==> config.mk <==
export PLATFORM = ihp-sg13g2
export DESIGN_NAME = mem_access_unit
export DESIGN_NICKNAME = d
export VERILOG_FILES = /design/src/rtl/mem_access_unit.sv
export SDC_FILE = /design/constraint.sdc
export NUM_CORES = 1
export LEC_CHECK = 0
export BUFFER_PORTS_ARGS = -buffer_cell sg13g2_buf_2
export CAP_MARGIN = 20
export CELL_PAD_IN_SITES_DETAIL_PLACEMENT = 0
export CELL_PAD_IN_SITES_GLOBAL_PLACEMENT = 1
export CORE_UTILIZATION = 42
export CTS_BUF_LIST = sg13g2_buf_4
export DETAILED_ROUTE_END_ITERATION = 6
export GPL_TIMING_DRIVEN = 0
export PLACE_DENSITY = 0.86
export SLEW_MARGIN = 30
export SYNTH_ARGS = -nofsm -noshare
export SYNTH_HDL_FRONTEND = slang
export SYNTH_SLANG_ARGS = --single-unit
==> constraint.sdc <==
create_clock -name clk -period 1.35 [get_ports clk]
set_input_delay 0.135 -clock clk [delete_from_list [all_inputs] [get_ports clk]]
set_output_delay 0.135 -clock clk [all_outputs]
set_load 0.01 [all_outputs]
==> src/rtl/mem_access_unit.sv <==
// Memory-stage controller: issues loads/stores over a req/ack handshake, stalls upstream while busy,
// times out hung accesses and registers results toward MEM/WB.
module mem_access_unit #(
    parameter int unsigned TIMEOUT = 255
) (
    input  logic        clk,
    input  logic        reset,
    input  logic [31:0] alu_result_in,
    input  logic [31:0] write_data_in,
    input  logic [4:0]  rd_in,
    input  logic        mem_read_in,
    input  logic        mem_write_in,
    input  logic        reg_write_in,
    input  logic        mem_to_reg_in,
    output logic        dmem_req,
    output logic        dmem_we,
    output logic [31:0] dmem_addr,
    output logic [31:0] dmem_wdata,
    input  logic [31:0] dmem_rdata,
    input  logic        dmem_ack,
    output logic        stall,
    output logic        mem_fault,
    output logic [31:0] read_data_out,
    output logic [31:0] alu_result_out,
    output logic [4:0]  rd_out,
    output logic        reg_write_out,
    output logic        mem_to_reg_out
);
    localparam int CW = $clog2(TIMEOUT + 1);

    typedef enum logic [1:0] {IDLE, ACCESS, DONE} state_t;

    state_t        r_state;
    state_t        w_next;
    logic [CW-1:0] r_cnt;
    logic          r_is_load;
    logic [4:0]    r_rd;
    logic          r_reg_write;
    logic          r_mem_to_reg;
    logic          w_mem_op;
    logic          w_timeout;

    assign w_mem_op  = mem_read_in | mem_write_in;
    assign w_timeout = (r_state == ACCESS) && !dmem_ack && (r_cnt == CW'(TIMEOUT - 1));

    always_ff @(posedge clk) begin
        if (!reset) r_state <= IDLE;
        else        r_state <= w_next;
    end

    always_comb begin
        w_next = r_state;
        stall  = 1'b0;
        case (r_state)
            IDLE: begin
                if (w_mem_op) begin
                    stall  = 1'b1;
                    w_next = ACCESS;
                end
            end
            ACCESS: begin
                stall = 1'b1;
                if (dmem_ack || w_timeout) w_next = DONE;
            end
            DONE:    w_next = IDLE;
            default: w_next = IDLE;
        endcase
    end

    always_ff @(posedge clk) begin
        if (!reset) begin
            dmem_req       <= 1'b0;
            dmem_we        <= 1'b0;
            dmem_addr      <= '0;
            dmem_wdata     <= '0;
            mem_fault      <= 1'b0;
            read_data_out  <= '0;
            alu_result_out <= '0;
            rd_out         <= '0;
            reg_write_out  <= 1'b0;
            mem_to_reg_out <= 1'b0;
            r_cnt          <= '0;
            r_is_load      <= 1'b0;
            r_rd           <= '0;
            r_reg_write    <= 1'b0;
            r_mem_to_reg   <= 1'b0;
        end else begin
            mem_fault <= 1'b0;
            case (r_state)
                IDLE: begin
                    if (w_mem_op) begin
                        // Store wins when both read and write are set.
                        dmem_req       <= 1'b1;
                        dmem_we        <= mem_write_in;
                        dmem_addr      <= alu_result_in;
                        dmem_wdata     <= write_data_in;
                        r_cnt          <= '0;
                        r_is_load      <= !mem_write_in;
                        r_rd           <= rd_in;
                        r_reg_write    <= reg_write_in;
                        r_mem_to_reg   <= mem_to_reg_in;
                        reg_write_out  <= 1'b0;
                        mem_to_reg_out <= 1'b0;
                    end else begin
                        alu_result_out <= alu_result_in;
                        rd_out         <= rd_in;
                        reg_write_out  <= reg_write_in;
                        mem_to_reg_out <= mem_to_reg_in;
                    end
                end
                ACCESS: begin
                    reg_write_out  <= 1'b0;
                    mem_to_reg_out <= 1'b0;
                    if (dmem_ack) begin
                        dmem_req <= 1'b0;
                        if (r_is_load) read_data_out <= dmem_rdata;
                    end else if (w_timeout) begin
                        dmem_req  <= 1'b0;
                        mem_fault <= 1'b1;
                    end else if (r_cnt != CW'(TIMEOUT)) begin
                        r_cnt <= r_cnt + CW'(1);
                    end
                end
                DONE: begin
                    // mem_fault is still high here only if the access timed out.
                    alu_result_out <= dmem_addr;
                    rd_out         <= r_rd;
                    reg_write_out  <= r_reg_write & !mem_fault;
                    mem_to_reg_out <= r_mem_to_reg;
                    if (mem_fault) read_data_out <= '0;
                end
                default: ;
            endcase
        end
    end
endmodule

### After elaboration in Yosys (flattened, before gate mapping)

Cells that the tools add are included.

* register bits: 156
* bits of input ports: 108
* output and inout port bits: 139
* logic and storage cells: 80

* add/subtract/negate cells: 1
* mux-type cells: 27
* equal/unequal tests: 14
* bitwise operators: 4
* reductions and logical operators: 18

Operators with widths (count)
* 2-to-1 mux 32 bit: 4
* case mux 32 bit (2 select lines): 2
* 2-to-1 mux 8 bit: 4
* case mux 8 bit (2 select lines): 1
* inequality test 2 bit (second input constant): 7
* case mux 5 bit (2 select lines): 1
* adder 8 x 1 -> 8 bit (second input constant): 1
* equality test 8 bit (second input constant): 1
* inequality test 8 bit (second input constant): 1
* 2-to-1 mux 1 bit: 7
* case mux 1 bit (3 select lines): 2
* AND reduction 2 bit: 3
* nonzero test 2 bit: 3
* 2-to-1 mux 5 bit: 1
* AND reduction 5 bit: 1
* 2-to-1 mux 2 bit: 2
* inequality test 2 x 1 -> 1 bit (second input constant): 2
* case mux 1 bit (2 select lines): 2
* case mux 2 bit (2 select lines): 1
* AND reduction 4 bit: 1
* logical NOT 1 bit: 3
* inequality test 3 bit (second input constant): 1
* AND reduction 3 bit: 1
* nonzero test 3 bit: 1
* other kinds (9): 11

### Depth between registers and ports, before layout

Gate-level depths: netlist (run 1).

* depth in word-level cells: 6
* mapped depth: 8
* gate-level depth less buffers: 4

### Worst setup path after synthesis (run 1)

Ideal clock, no wire load.

* kind: register -> register
* start: register r_state[0]
* end: register r_cnt[5]
* setup time: 0.138 ns
* setup slack: 0.316 ns
* clock period less this slack: 1.034 ns
* buffers on the path: 3
* required time: 1.212 ns
* cell stages (with the launch flop): 8
* arrival: 0.896 ns
* cells stage by stage: dfrbpq_1 > buf_16 > nor2b_2 > buf_8 > and2_2 > buf_8 > nand4_1 > a221oi_1

* longest elaborated chain between the ends: 5
* elaborated cells on any way between the ends: 11
* those cells by class: 5 x eq/ne; 1 x mux; 5 x reduce/logical

Ends and longest elaborated chain
* from (decl): RTL line 33 `state_t r_state;`
* from (signal assigned): RTL line 48 `else r_state <= w_next;`
* equality test 2 x 1 -> 1 bit: RTL line 44, 89
* logical AND 1 bit (2 in a row): RTL line 44 `assign w_timeout = (r_state == ACCESS) && !dmem_ack && (r_cnt == CW'(TIMEOUT - 1));`
* inequality test 2 bit (no source line)
* AND reduction 5 bit (no source line)
* to (signal assigned): RTL line 121 `r_cnt <= r_cnt + CW'(1);`
* to (decl): RTL line 35 `logic [CW-1:0] r_cnt;`

Several ways; a longest one is shown, not always the timed one.
A chain may end at the register's enable or synchronous reset.

### Worst setup path after layout (run 1)

* start: register r_state[0]
* end: output port stall

* longest elaborated chain between the ends: 2
* elaborated cells on any way between the ends: 3
* those cells by class: 1 x eq/ne; 1 x mux; 1 x reduce/logical

Ends and longest elaborated chain
* equality test 2 x 1 -> 1 bit or logical NOT 2 bit (tied branches): RTL line 54 `case (r_state)`
* case mux 1 bit (2 select lines) (*): RTL line 54
* to (decl): RTL line 21 `output logic stall,`

Mark *: on every way between the ends. The rest lies on a longest branch, timed or not.

==> results_dict.tcl, run 1 <==
set metrics [dict create \
    status "complete, but fails checks" \
    violations "max-fanout violations" \
    nets 1467 \
    cts_tree "done" \
    die_y_um 216 \
    route.final.wire_length_um 35300 \
    rsz0062_at_grt "yes" \
    rr_worst_depth 10 \
    whs_path_depth 4 \
    min_path_type "in -> reg" \
    worstPathRequired_ns 1.22 \
    grt_max_degree 17 \
    detail-route-antenna-nets 0 \
    rrSetupSlack_ns 0.08 \
    ys.warnings.count 1 \
    clk_path_buf_depth 3 \
    drt_iter0_drc 246 \
    grt_use_total 0.100 \
    path_clk_slew_ns 0.04 \
    fmax_mhz 754 \
    finalMaxSlewViolations 0 \
    pwr_density_cell_nw_per_um2 548 \
    yosysUniqueCellTypes 34 \
    regArea_um2 7650 \
    power.leakage_uw 0.897 \
    cts.sinks 156 \
    portBuffers 246 \
    cp-start-kind "register" \
    clock_latency_ns 0.39 \
    layout_setup_ws_ns 0.0230 \
    synthCells 740 \
    cts_made_buffers 49 \
    multi_input_area_um2 5060 \
    hpwl_um 26100 \
    max-vdd-ir-drop_v 0.00830 \
    floorplan.initialDensity 0.429 \
    period_share 0.983 \
    drc 0 \
    drv_fanout 1 \
    pre_cts_slack_ns -0.591 \
    slew_headroom 0.884 \
    rows 47 \
    core-area_um2 32000 \
    fin_area_um2 20200 \
    globalplace.congestion 0.564 \
    dieArea_um2 46500 \
    crit_type "reg -> out" \
    ys_seq_area_frac 0.558 \
    finalHoldViolCount 0 \
    crit_path_end_kind "output port" \
    syn_area_per_cell_um2 18.5 \
    cp_max_fo 5 \
    worstMarginPinSlew_ns 0.292 \
    first_pass_iters 4 \
    drive_gt1_frac 0.323 \
    viasPerCell 5.16 \
    dieWidth_um 216 \
    htreeDepth 5 \
    syn_area_um2 13700 \
    grt.overflow.total 0 \
    arrival_ns 1.19 \
    antenna_cells 0 \
    skew_ns 0.00869 \
    finish.utilization 0.632 \
    dpl_cell_area_um2 17500 \
    finalWorstPathRequiredPeriod_ns 1.33 \
    ys_ff_latch 156 \
    cts_root_buf "buf_4" \
    nWellTaps 0 \
    vias 7016 \
    design.portCount 247 \
    placedCellCount 1195 \
    wire_per_inst_um 25.9 \
    final_cells 1361 \
    fin_tns_setup_ns 0 \
    syn2layout_area_growth_pct 47.5 \
    fill_cells 1588 \
    antenna_found_initial 0 \
    grt_pass1_vias 7485 \
    drv_cap 0 \
    grt_first_pass_wirelength_um 52900 \
    setup_viol 0 \
]
## power breakdown
group / switching [uW] / internal, uW
Clock: 1190 / 1330
Sequential: 129 / 6640
Combinational: 809 / 976
## metal layers
layer	vias up	track usage	wire (um)
Metal2	3183	0.245	18500
Metal4	0	0.00171	1020
Metal5	-	0	0
Metal1	3685	-	-
Metal3	148	0.162	15800
## cells in the final DEF, fill, tap and decap left out, types with 3 or more instances in the layout
master and instances:
buf_2 273, tiehi 156, dfrbpq_1 154, nand2_1 150
dlygate4sd3_1 108, a21oi_1 78, nor2_1 77, buf_4 64
buf_1 49, mux2_1 39, a22oi_1 35, nor2b_2 31
buf_8 30, nor3_2 30, o21ai_1 12, inv_1 10
nor2b_1 10, nor3_1 9, nand3_1 7, and2_1 6
nand4_1 5, nand2b_1 4, and4_1 3
## worst max-delay path, cell delays in order, from the launching register on
cell      delay, ns
dfrbpq_2       0.21
buf_8          0.09
nor2_2         0.11
nand2_2        0.10
buf_8          0.09
buf_16         0.07
nand2b_1       0.03
buf_2          0.09
## synthesized netlist by cell type
| cell | number | area share |
|---|---|---|
| inv_2 | 1 | 0.00053 |
| nor2b_2 | 31 | 0.029 |
| a21oi_1 | 79 | 0.052 |
| buf_2 | 14 | 0.0093 |
| buf_4 | 8 | 0.0085 |
| nand2_2 | 1 | 0.00079 |
| buf_1 | 20 | 0.011 |
| and2_2 | 1 | 0.00079 |
| and2_1 | 6 | 0.0040 |
| nand2b_1 | 4 | 0.0026 |
| inv_1 | 6 | 0.0024 |
| nand3b_1 | 1 | 0.00093 |
| nor2_1 | 78 | 0.041 |
| and4_1 | 3 | 0.0032 |
| buf_16 | 3 | 0.0099 |
| nand3_1 | 7 | 0.0046 |
| a221oi_1 | 2 | 0.0021 |
| nand2_1 | 151 | 0.080 |
| or4_1 | 2 | 0.0021 |
| or2_1 | 2 | 0.0013 |
| a21o_1 | 1 | 0.00093 |
| mux2_1 | 39 | 0.052 |
| nor3_2 | 30 | 0.036 |
| or3_1 | 1 | 0.00093 |
| dfrbpq_1 | 156 | 0.56 |
| and3_1 | 1 | 0.00093 |
| tiehi | 1 | 0.00053 |
| nor3_1 | 9 | 0.0060 |
| nor2_2 | 1 | 0.00079 |
| nand4_1 | 5 | 0.0040 |
| a22oi_1 | 35 | 0.028 |
| nor2b_1 | 10 | 0.0066 |
| o21ai_1 | 12 | 0.0079 |
| buf_8 | 19 | 0.033 |
## per-stage QoR
| stage | hold WS [ns] | power (uW) |
|---|---|---|
| after floorplan | 0.241 | 7690 |
| after global placement | 0.283 | 8230 |
| after detailed placement | 0.286 | 8330 |
| after CTS | 0.0247 | 11100 |
| after global routing | 0.0189 | 11500 |
| final | 0.0512 | 11100 |
## cell type report
| class | count | area share |
|---|---|---|
| Buffer | 62 | 0.0450 |
| Clock buffer | 49 | 0.0352 |
| Clock inverter | 4 | 0.00108 |
| Inverter | 7 | 0.00197 |
| Multi-Input combinational cell | 512 | 0.250 |
| Sequential cell | 156 | 0.378 |
| Tie cell | 156 | 0.0560 |
| Timing Repair Buffer | 415 | 0.233 |
## worst paths after layout
check,startpoint,end
worst max-delay path,r_state[0],stall
worst min-delay path,reset,r_cnt[0]
worst max register to register,r_state[0],dmem_wdata[23]
worst min register to register,r_rd[0],r_rd[0]
## repair_timing
item | in CTS | in global routing
setup endpoints to repair | 142 | 114
pin swaps | 3 | 2
resized for setup | 45 | 24
hold buffers | 108 | 0
setup buffers | 4 | 3
hold endpoints to repair | 109 | 0
## cells by family after synthesis
kind of cell / after synthesis / share of synthesized area
AND/OR/NAND/NOR: 344 / 0.225
flip-flops: 156 / 0.558
AO/OA/AOI/OAI: 129 / 0.0910
buffers and inverters: 71 / 0.0739
multiplexers: 39 / 0.0516
other: 1 / 0.000530
Note: power is estimated with default switching activity, not from simulation.
==> run 2, diff against run 1 <==
--- a/config.mk
+++ b/config.mk
@@ -13,7 +13,7 @@
 export CTS_BUF_LIST = sg13g2_buf_4
 export DETAILED_ROUTE_END_ITERATION = 6
 export GPL_TIMING_DRIVEN = 0
-export PLACE_DENSITY = 0.86
+export PLACE_DENSITY = 0.93
 export SLEW_MARGIN = 30
 export SYNTH_ARGS = -nofsm -noshare
 export SYNTH_HDL_FRONTEND = slang
==> constraint.sdc (replaced) <==
create_clock -name clk -period 1.35 [get_ports clk]
set_input_delay 0.135 -clock clk [delete_from_list [all_inputs] [get_ports clk]]
set_output_delay 0.135 -clock clk [all_outputs]
set_load 0.05 [all_outputs]
==> run 2 against run 1 <==
The run still ends with max-fanout violations unresolved. Global-route usage increased by 0.15 points. Largest cell class unchanged. Non-clock buffer count grew 4. Critical path depth increased by 4. Highest routed layer unchanged. Hold slack better by 0.0028 ns. Sequential power barely moved. Register-to-register slack got worse by 0.02 ns.
==> results_dict.tcl, run 2 (synthesis results as in run 1) <==
set metrics [dict create \
    die_y_um 216 \
    rrSetupSlack_ns 0.06 \
    critPathMostFrequentCell "buf_4" \
    cts_made_buffers 49 \
    setup_viol 0 \
    grt_use_metal2 0.255 \
    worstPathRequired_ns 1.60 \
    violations "max-fanout violations" \
    layout_common_cells "277 x buf_2, 156 x tiehi, 154 x dfrbpq_1" \
    viasPerCell 5.25 \
    r2r_start "r_state[1]" \
    antenna_found_initial 0 \
    power.leakage_uw 0.891 \
    worst_path_dominant_cell_family "buffers and inverters" \
    grt_first_pass_wirelength_um 53800 \
    crit_type "in -> reg" \
    detail-route-antenna-nets 0 \
    route.final.wire_length_um 36200 \
    rr_worst_depth 10 \
    drive_gt1_frac 0.321 \
    cts_root_buf "buf_4" \
    path_clk_slew_ns 0.04 \
    placedCellCount 1195 \
    use_metal4 0.00313 \
    vias 7164 \
    min_path_type "in -> reg" \
    clk_path_buf_depth 3 \
    portBuffers 246 \
    drv_fanout 1 \
    cpMaxStageDelayCell "dlygate4sd3_1" \
    rows 47 \
    cts.sinks 156 \
    grt_use_metal3 0.158 \
    worstHoldEndpoint "r_cnt[0]" \
    drt_iter0_drc 262 \
    critical_path_buf_inv_count 7 \
    cp-start-kind "input port" \
    core-area_um2 32000 \
    first_pass_iters 4 \
    globalplace.congestion 0.584 \
    wire_per_inst_um 26.5 \
    min_from "reset" \
    layout_setup_ws_ns 0.0559 \
    finalWorstPathRequiredPeriod_ns 1.29 \
    period_share 0.959 \
    skew_ns 0.0108 \
    nWellTaps 0 \
    max-vdd-ir-drop_v 0.00578 \
    path_cells "dlygate4sd3_1 > buf_2 > or2_1 > buf_4 > nand2_2 > buf_4 > buf_4 > buf_2 > buf_1 > nand2_1 > a21oi_1" \
    slowest_delay_ns 0.37 \
    grt.busiest_layer "Metal2" \
    htreeDepth 5 \
    hpwl_um 26100 \
    whs_path_depth 4 \
    syn2layout_area_growth_pct 47.2 \
    dieWidth_um 216 \
    status "complete, but fails checks" \
    cts_tree "done" \
    pwr_density_cell_nw_per_um2 569 \
    layout_commonest_cell "buf_2" \
    finalHoldViolCount 0 \
    regToRegEndpoint "dmem_wdata[20]" \
    antenna_cells 0 \
    fmax_mhz 773 \
    finish.utilization 0.631 \
    pre_cts_slack_ns -0.570 \
    dieArea_um2 46500 \
    grt_use_total 0.102 \
    drv_cap 0 \
    nets 1471 \
    grt_max_degree 17 \
    finalMaxSlewViolations 0 \
    crit_path_end_kind "register" \
    arrival_ns 1.55 \
    grt.overflow.total 0 \
    drc 0 \
    grt_pass1_vias 7576 \
    floorplan.initialDensity 0.429 \
    rsz0062_at_grt "yes" \
    slew_headroom 0.889 \
    design.portCount 247 \
    final_cells 1365 \
    clock_latency_ns 0.39 \
    cp_max_fo 8 \
    worstMarginPinSlew_ns 0.279 \
]
[run 2: cell count changes in the layout (fill, tap and decap cells not counted)]
cell     before  now
buf_4        64   65
a21oi_1      78   79
buf_1        49   53
a21oi_2       1    0
buf_8        30   25
buf_2       273  277
[run 2: final cells by class]
| cell class | count | area, um^2 |
|---|---|---|
| Sequential cell | 156 | 7650 |
| Tie cell | 156 | 1130 |
| Multi-Input combinational cell | 512 | 5050 |
| Inverter | 7 | 39.9 |
| Clock buffer | 49 | 711 |
| Clock inverter | 4 | 21.8 |
| Fill cell | 1597 | 11800 |
| Timing Repair Buffer | 419 | 4680 |
| Buffer | 62 | 898 |
[run 2: report_power, final]
| group | internal [uW] | total, uW | switching (uW) |
|---|---|---|---|
| Clock | 1330 | 2520 | 1180 |
| Combinational | 963 | 2200 | 1240 |
| Sequential | 6640 | 6770 | 130 |
[run 2: worst max path at each step]
stage / start / to / slack (ns) / cells after the start
after floorplan: r_state[0] / r_cnt[5] / 0.32 / 7
after global placement: r_state[0] / alu_result_out[9] / 0.20 / 8
after detailed placement: r_state[1] / alu_result_out[9] / -0.57 / 11
after CTS: r_state[0] / stall / -0.02 / 7
after global routing: r_state[1] / dmem_wdata[20] / -0.004 / 10
final: mem_write_in / dmem_wdata[6] / 0.06 / 11
[run 2: per-stage QoR]
step,TNS (ns),area (um^2),power [uW],hold WS (ns)
after floorplan,0,14800,8110,0.241
after global placement,0,17100,8660,0.282
after detailed placement,-53.76,17500,8750,0.290
after CTS,-0.0339,20100,11500,0.00837
after global routing,-0.00366,20200,11900,0.0128
final,0,20200,11500,0.0539
[run 2: what timing repair did]
| action | CTS | global route |
|---|---|---|
| gates resized for setup | 47 | 19 |
| hold buffers | 108 | 0 |
| setup buffers | 8 | 5 |
| hold endpoints to repair | 109 | 0 |
| gates cloned | 0 | 0 |
| endpoints found under the setup margin | 140 | 98 |
| pin swaps | 2 | 3 |
[run 2: worst min-delay path, cell delays in order]
cell     delay (ns)
buf_2          0.06
inv_1          0.07
or4_1          0.10
o21ai_1        0.04
[run 2: routing by layer]
| layer | wire [um] | share of wire | up-vias |
|---|---|---|---|
| Metal5 | 0 | 0 | - |
| Metal4 | 1190 | 0.033 | 0 |
| Metal3 | 15700 | 0.43 | 164 |
| Metal2 | 19200 | 0.53 | 3305 |
| Metal1 | - | - | 3695 |
==> run 3, diff against run 2 <==
--- a/config.mk
+++ b/config.mk
@@ -9,6 +9,8 @@
 export CAP_MARGIN = 20
 export CELL_PAD_IN_SITES_DETAIL_PLACEMENT = 0
 export CELL_PAD_IN_SITES_GLOBAL_PLACEMENT = 1
+export CORE_ASPECT_RATIO = 0.5
+export CORE_MARGIN = 22
 export CORE_UTILIZATION = 42
 export CTS_BUF_LIST = sg13g2_buf_4
 export DETAILED_ROUTE_END_ITERATION = 6
==> run 3 against run 2 <==
The run still ends with max-fanout violations unresolved. Clock power is essentially flat. Sequential power is essentially flat. First-iteration DRC count grew 58%. Sequential share of layout area shrank 0.27 points. Hold slack gained 0.25 ns. Non-clock buffer count grew 6. Clock skew shrank 0.0030 ns. Cell count grew 0.44%. Worst setup slack lost 0.031 ns. Register-to-register slack lost 0.03 ns. Critical path depth shrank 2. Die area grew 11%. Largest power group unchanged. Highest routed layer unchanged.
==> results_dict.tcl, run 3 (synthesis results as in run 1) <==
set metrics [dict create \
    finalMaxSlewViolations 0 \
    syn2layout_area_growth_pct 48.3 \
    grt_use_total 0.0973 \
    slowest_delay_ns 0.21 \
    dieWidth_um 299 \
    hpwl_um 29000 \
    dr_wl_metal4_um 1970 \
    grt_pass1_vias 7427 \
    fin_hold_ws_ns 0.300 \
    worst_path_dominant_cell_family "buffers and inverters" \
    die_y_um 172 \
    period_share 0.982 \
    max-vdd-ir-drop_v 0.0116 \
    slew_headroom 0.892 \
    viasPerCell 5.44 \
    cp.depth 9 \
    first_pass_iters 4 \
    rows 33 \
    skew_ns 0.00785 \
    cp_max_fo 8 \
    globalplace.congestion 0.501 \
    crit_type "reg -> reg" \
    min_path_type "reg -> reg" \
    rsz0062_at_grt "yes" \
    critical_path_buf_inv_count 5 \
    arrival_ns 1.60 \
    drc 0 \
    rr_worst_depth 9 \
    cts_tree "done" \
    antenna_found_initial 0 \
    cts.sinks 156 \
    core-area_um2 31900 \
    detail-route-antenna-nets 0 \
    path_cells "buf_8 > nand2b_1 > buf_4 > buf_4 > buf_4 > buf_4 > mux2_1 > nor2_1 > nor3_2" \
    htreeDepth 5 \
    fmax_mhz 754 \
    path_clk_slew_ns 0.04 \
    nets 1477 \
    grt.overflow.total 0 \
    route.final.wire_length_um 38800 \
    violations "max-fanout violations" \
    setup_viol 0 \
    vias 7463 \
    finalWorstPathRequiredPeriod_ns 1.33 \
    clk_path_buf_depth 3 \
    layout_common_cells "282 x buf_2, 156 x tiehi, 154 x dfrbpq_1" \
    whs_path_depth 2 \
    design.portCount 247 \
    wire_per_inst_um 28.3 \
    drt_iter0_drc 413 \
    crit_path_end_kind "register" \
    portBuffers 246 \
    critPathMostFrequentCell "buf_4" \
    cts_made_buffers 49 \
    drive_gt1_frac 0.326 \
    grt_max_degree 17 \
    drv_fanout 1 \
    drv_cap 0 \
    worstMarginPinSlew_ns 0.270 \
    wl_metal3_um 12700 \
    power.leakage_uw 0.882 \
    cpMaxStageDelayCell "dfrbpq_2" \
    wl_metal2_um 24200 \
    finalHoldViolCount 0 \
    grt_first_pass_wirelength_um 56700 \
    nWellTaps 0 \
    worstPathRequired_ns 1.62 \
    cts_root_buf "buf_4" \
    floorplan.initialDensity 0.430 \
    status "complete, but fails checks" \
    clock_latency_ns 0.39 \
    cp-start-kind "register" \
    pwr_density_cell_nw_per_um2 570 \
    dieArea_um2 51400 \
    design_power_total_uw 11600 \
    antenna_cells 0 \
    layout_commonest_cell "buf_2" \
]
## run 3: cell count changes in the layout (fill, tap and decap cells not counted), moves of 2 or more
| cell | change |
|---|---|
| buf_4 | -2 |
| buf_2 | +5 |
| buf_8 | +4 |
| buf_1 | -2 |
## run 3: layer usage
metal,track usage,up-vias,part of all wire
Metal3,0.115,262,0.33
Metal1,-,3717,-
Metal4,0.00726,0,0.051
Metal2,0.290,3484,0.62
Metal5,0,-,0
## run 3: stage by stage
| step | cell area (um^2) | setup slack, ns | std cells | setup TNS [ns] | util |
|---|---|---|---|---|---|
| floorplan | 14800 | 0.316 | 895 | 0 | - |
| finish | 20300 | 0.0245 | 1371 | 0 | 0.638 |
| CTS | 20200 | 0.00121 | 1367 | 0 | 0.633 |
| global placement | 17100 | 0.208 | 1141 | 0 | 0.536 |
| global route | 20300 | -0.0370 | 1371 | -0.104 | 0.638 |
| detailed placement | 17500 | -0.580 | 1195 | -51.01 | 0.548 |
## run 3: repair_timing
action	4_1_cts	5_1_grt
setup buffers	15	6
pin swaps	3	4
gates resized for setup	46	30
hold buffers	107	1
hold endpoints to repair	108	2
setup endpoints to repair	143	113
## run 3: power breakdown
| group | switching (uW) | internal, uW |
|---|---|---|
| clock network | 1200 | 1330 |
| registers | 127 | 6640 |
| logic | 1280 | 1000 |
## run 3: worst paths after layout
kind / slack [ns] / start / endpoint
max: 0.02 / r_state[0] / alu_result_out[2]
min: 0.30 / alu_result_out[0] / alu_result_out[0]
max reg2reg: 0.02 / r_state[0] / alu_result_out[2]
min reg2reg: 0.30 / alu_result_out[0] / alu_result_out[0]
## run 3: final cells by class
type | instances | area [um^2]
sequential | 156 | 7650
buffer | 62 | 909
timing repair buffer | 425 | 4810
clock inverter | 4 | 21.8
clock buffer | 49 | 711
tie | 156 | 1130
inverter | 7 | 39.9
multi-input combinational | 512 | 5060
fill | 1547 | 11500
## run 3: worst register-to-register path: stages (launching register included)
cell      delay (ns)
dfrbpq_2        0.21
buf_8           0.09
nand2b_1        0.07
buf_4           0.10
buf_4           0.13
buf_4           0.12
buf_4           0.13
mux2_1          0.19
nor2_1          0.11
nor3_2          0.06
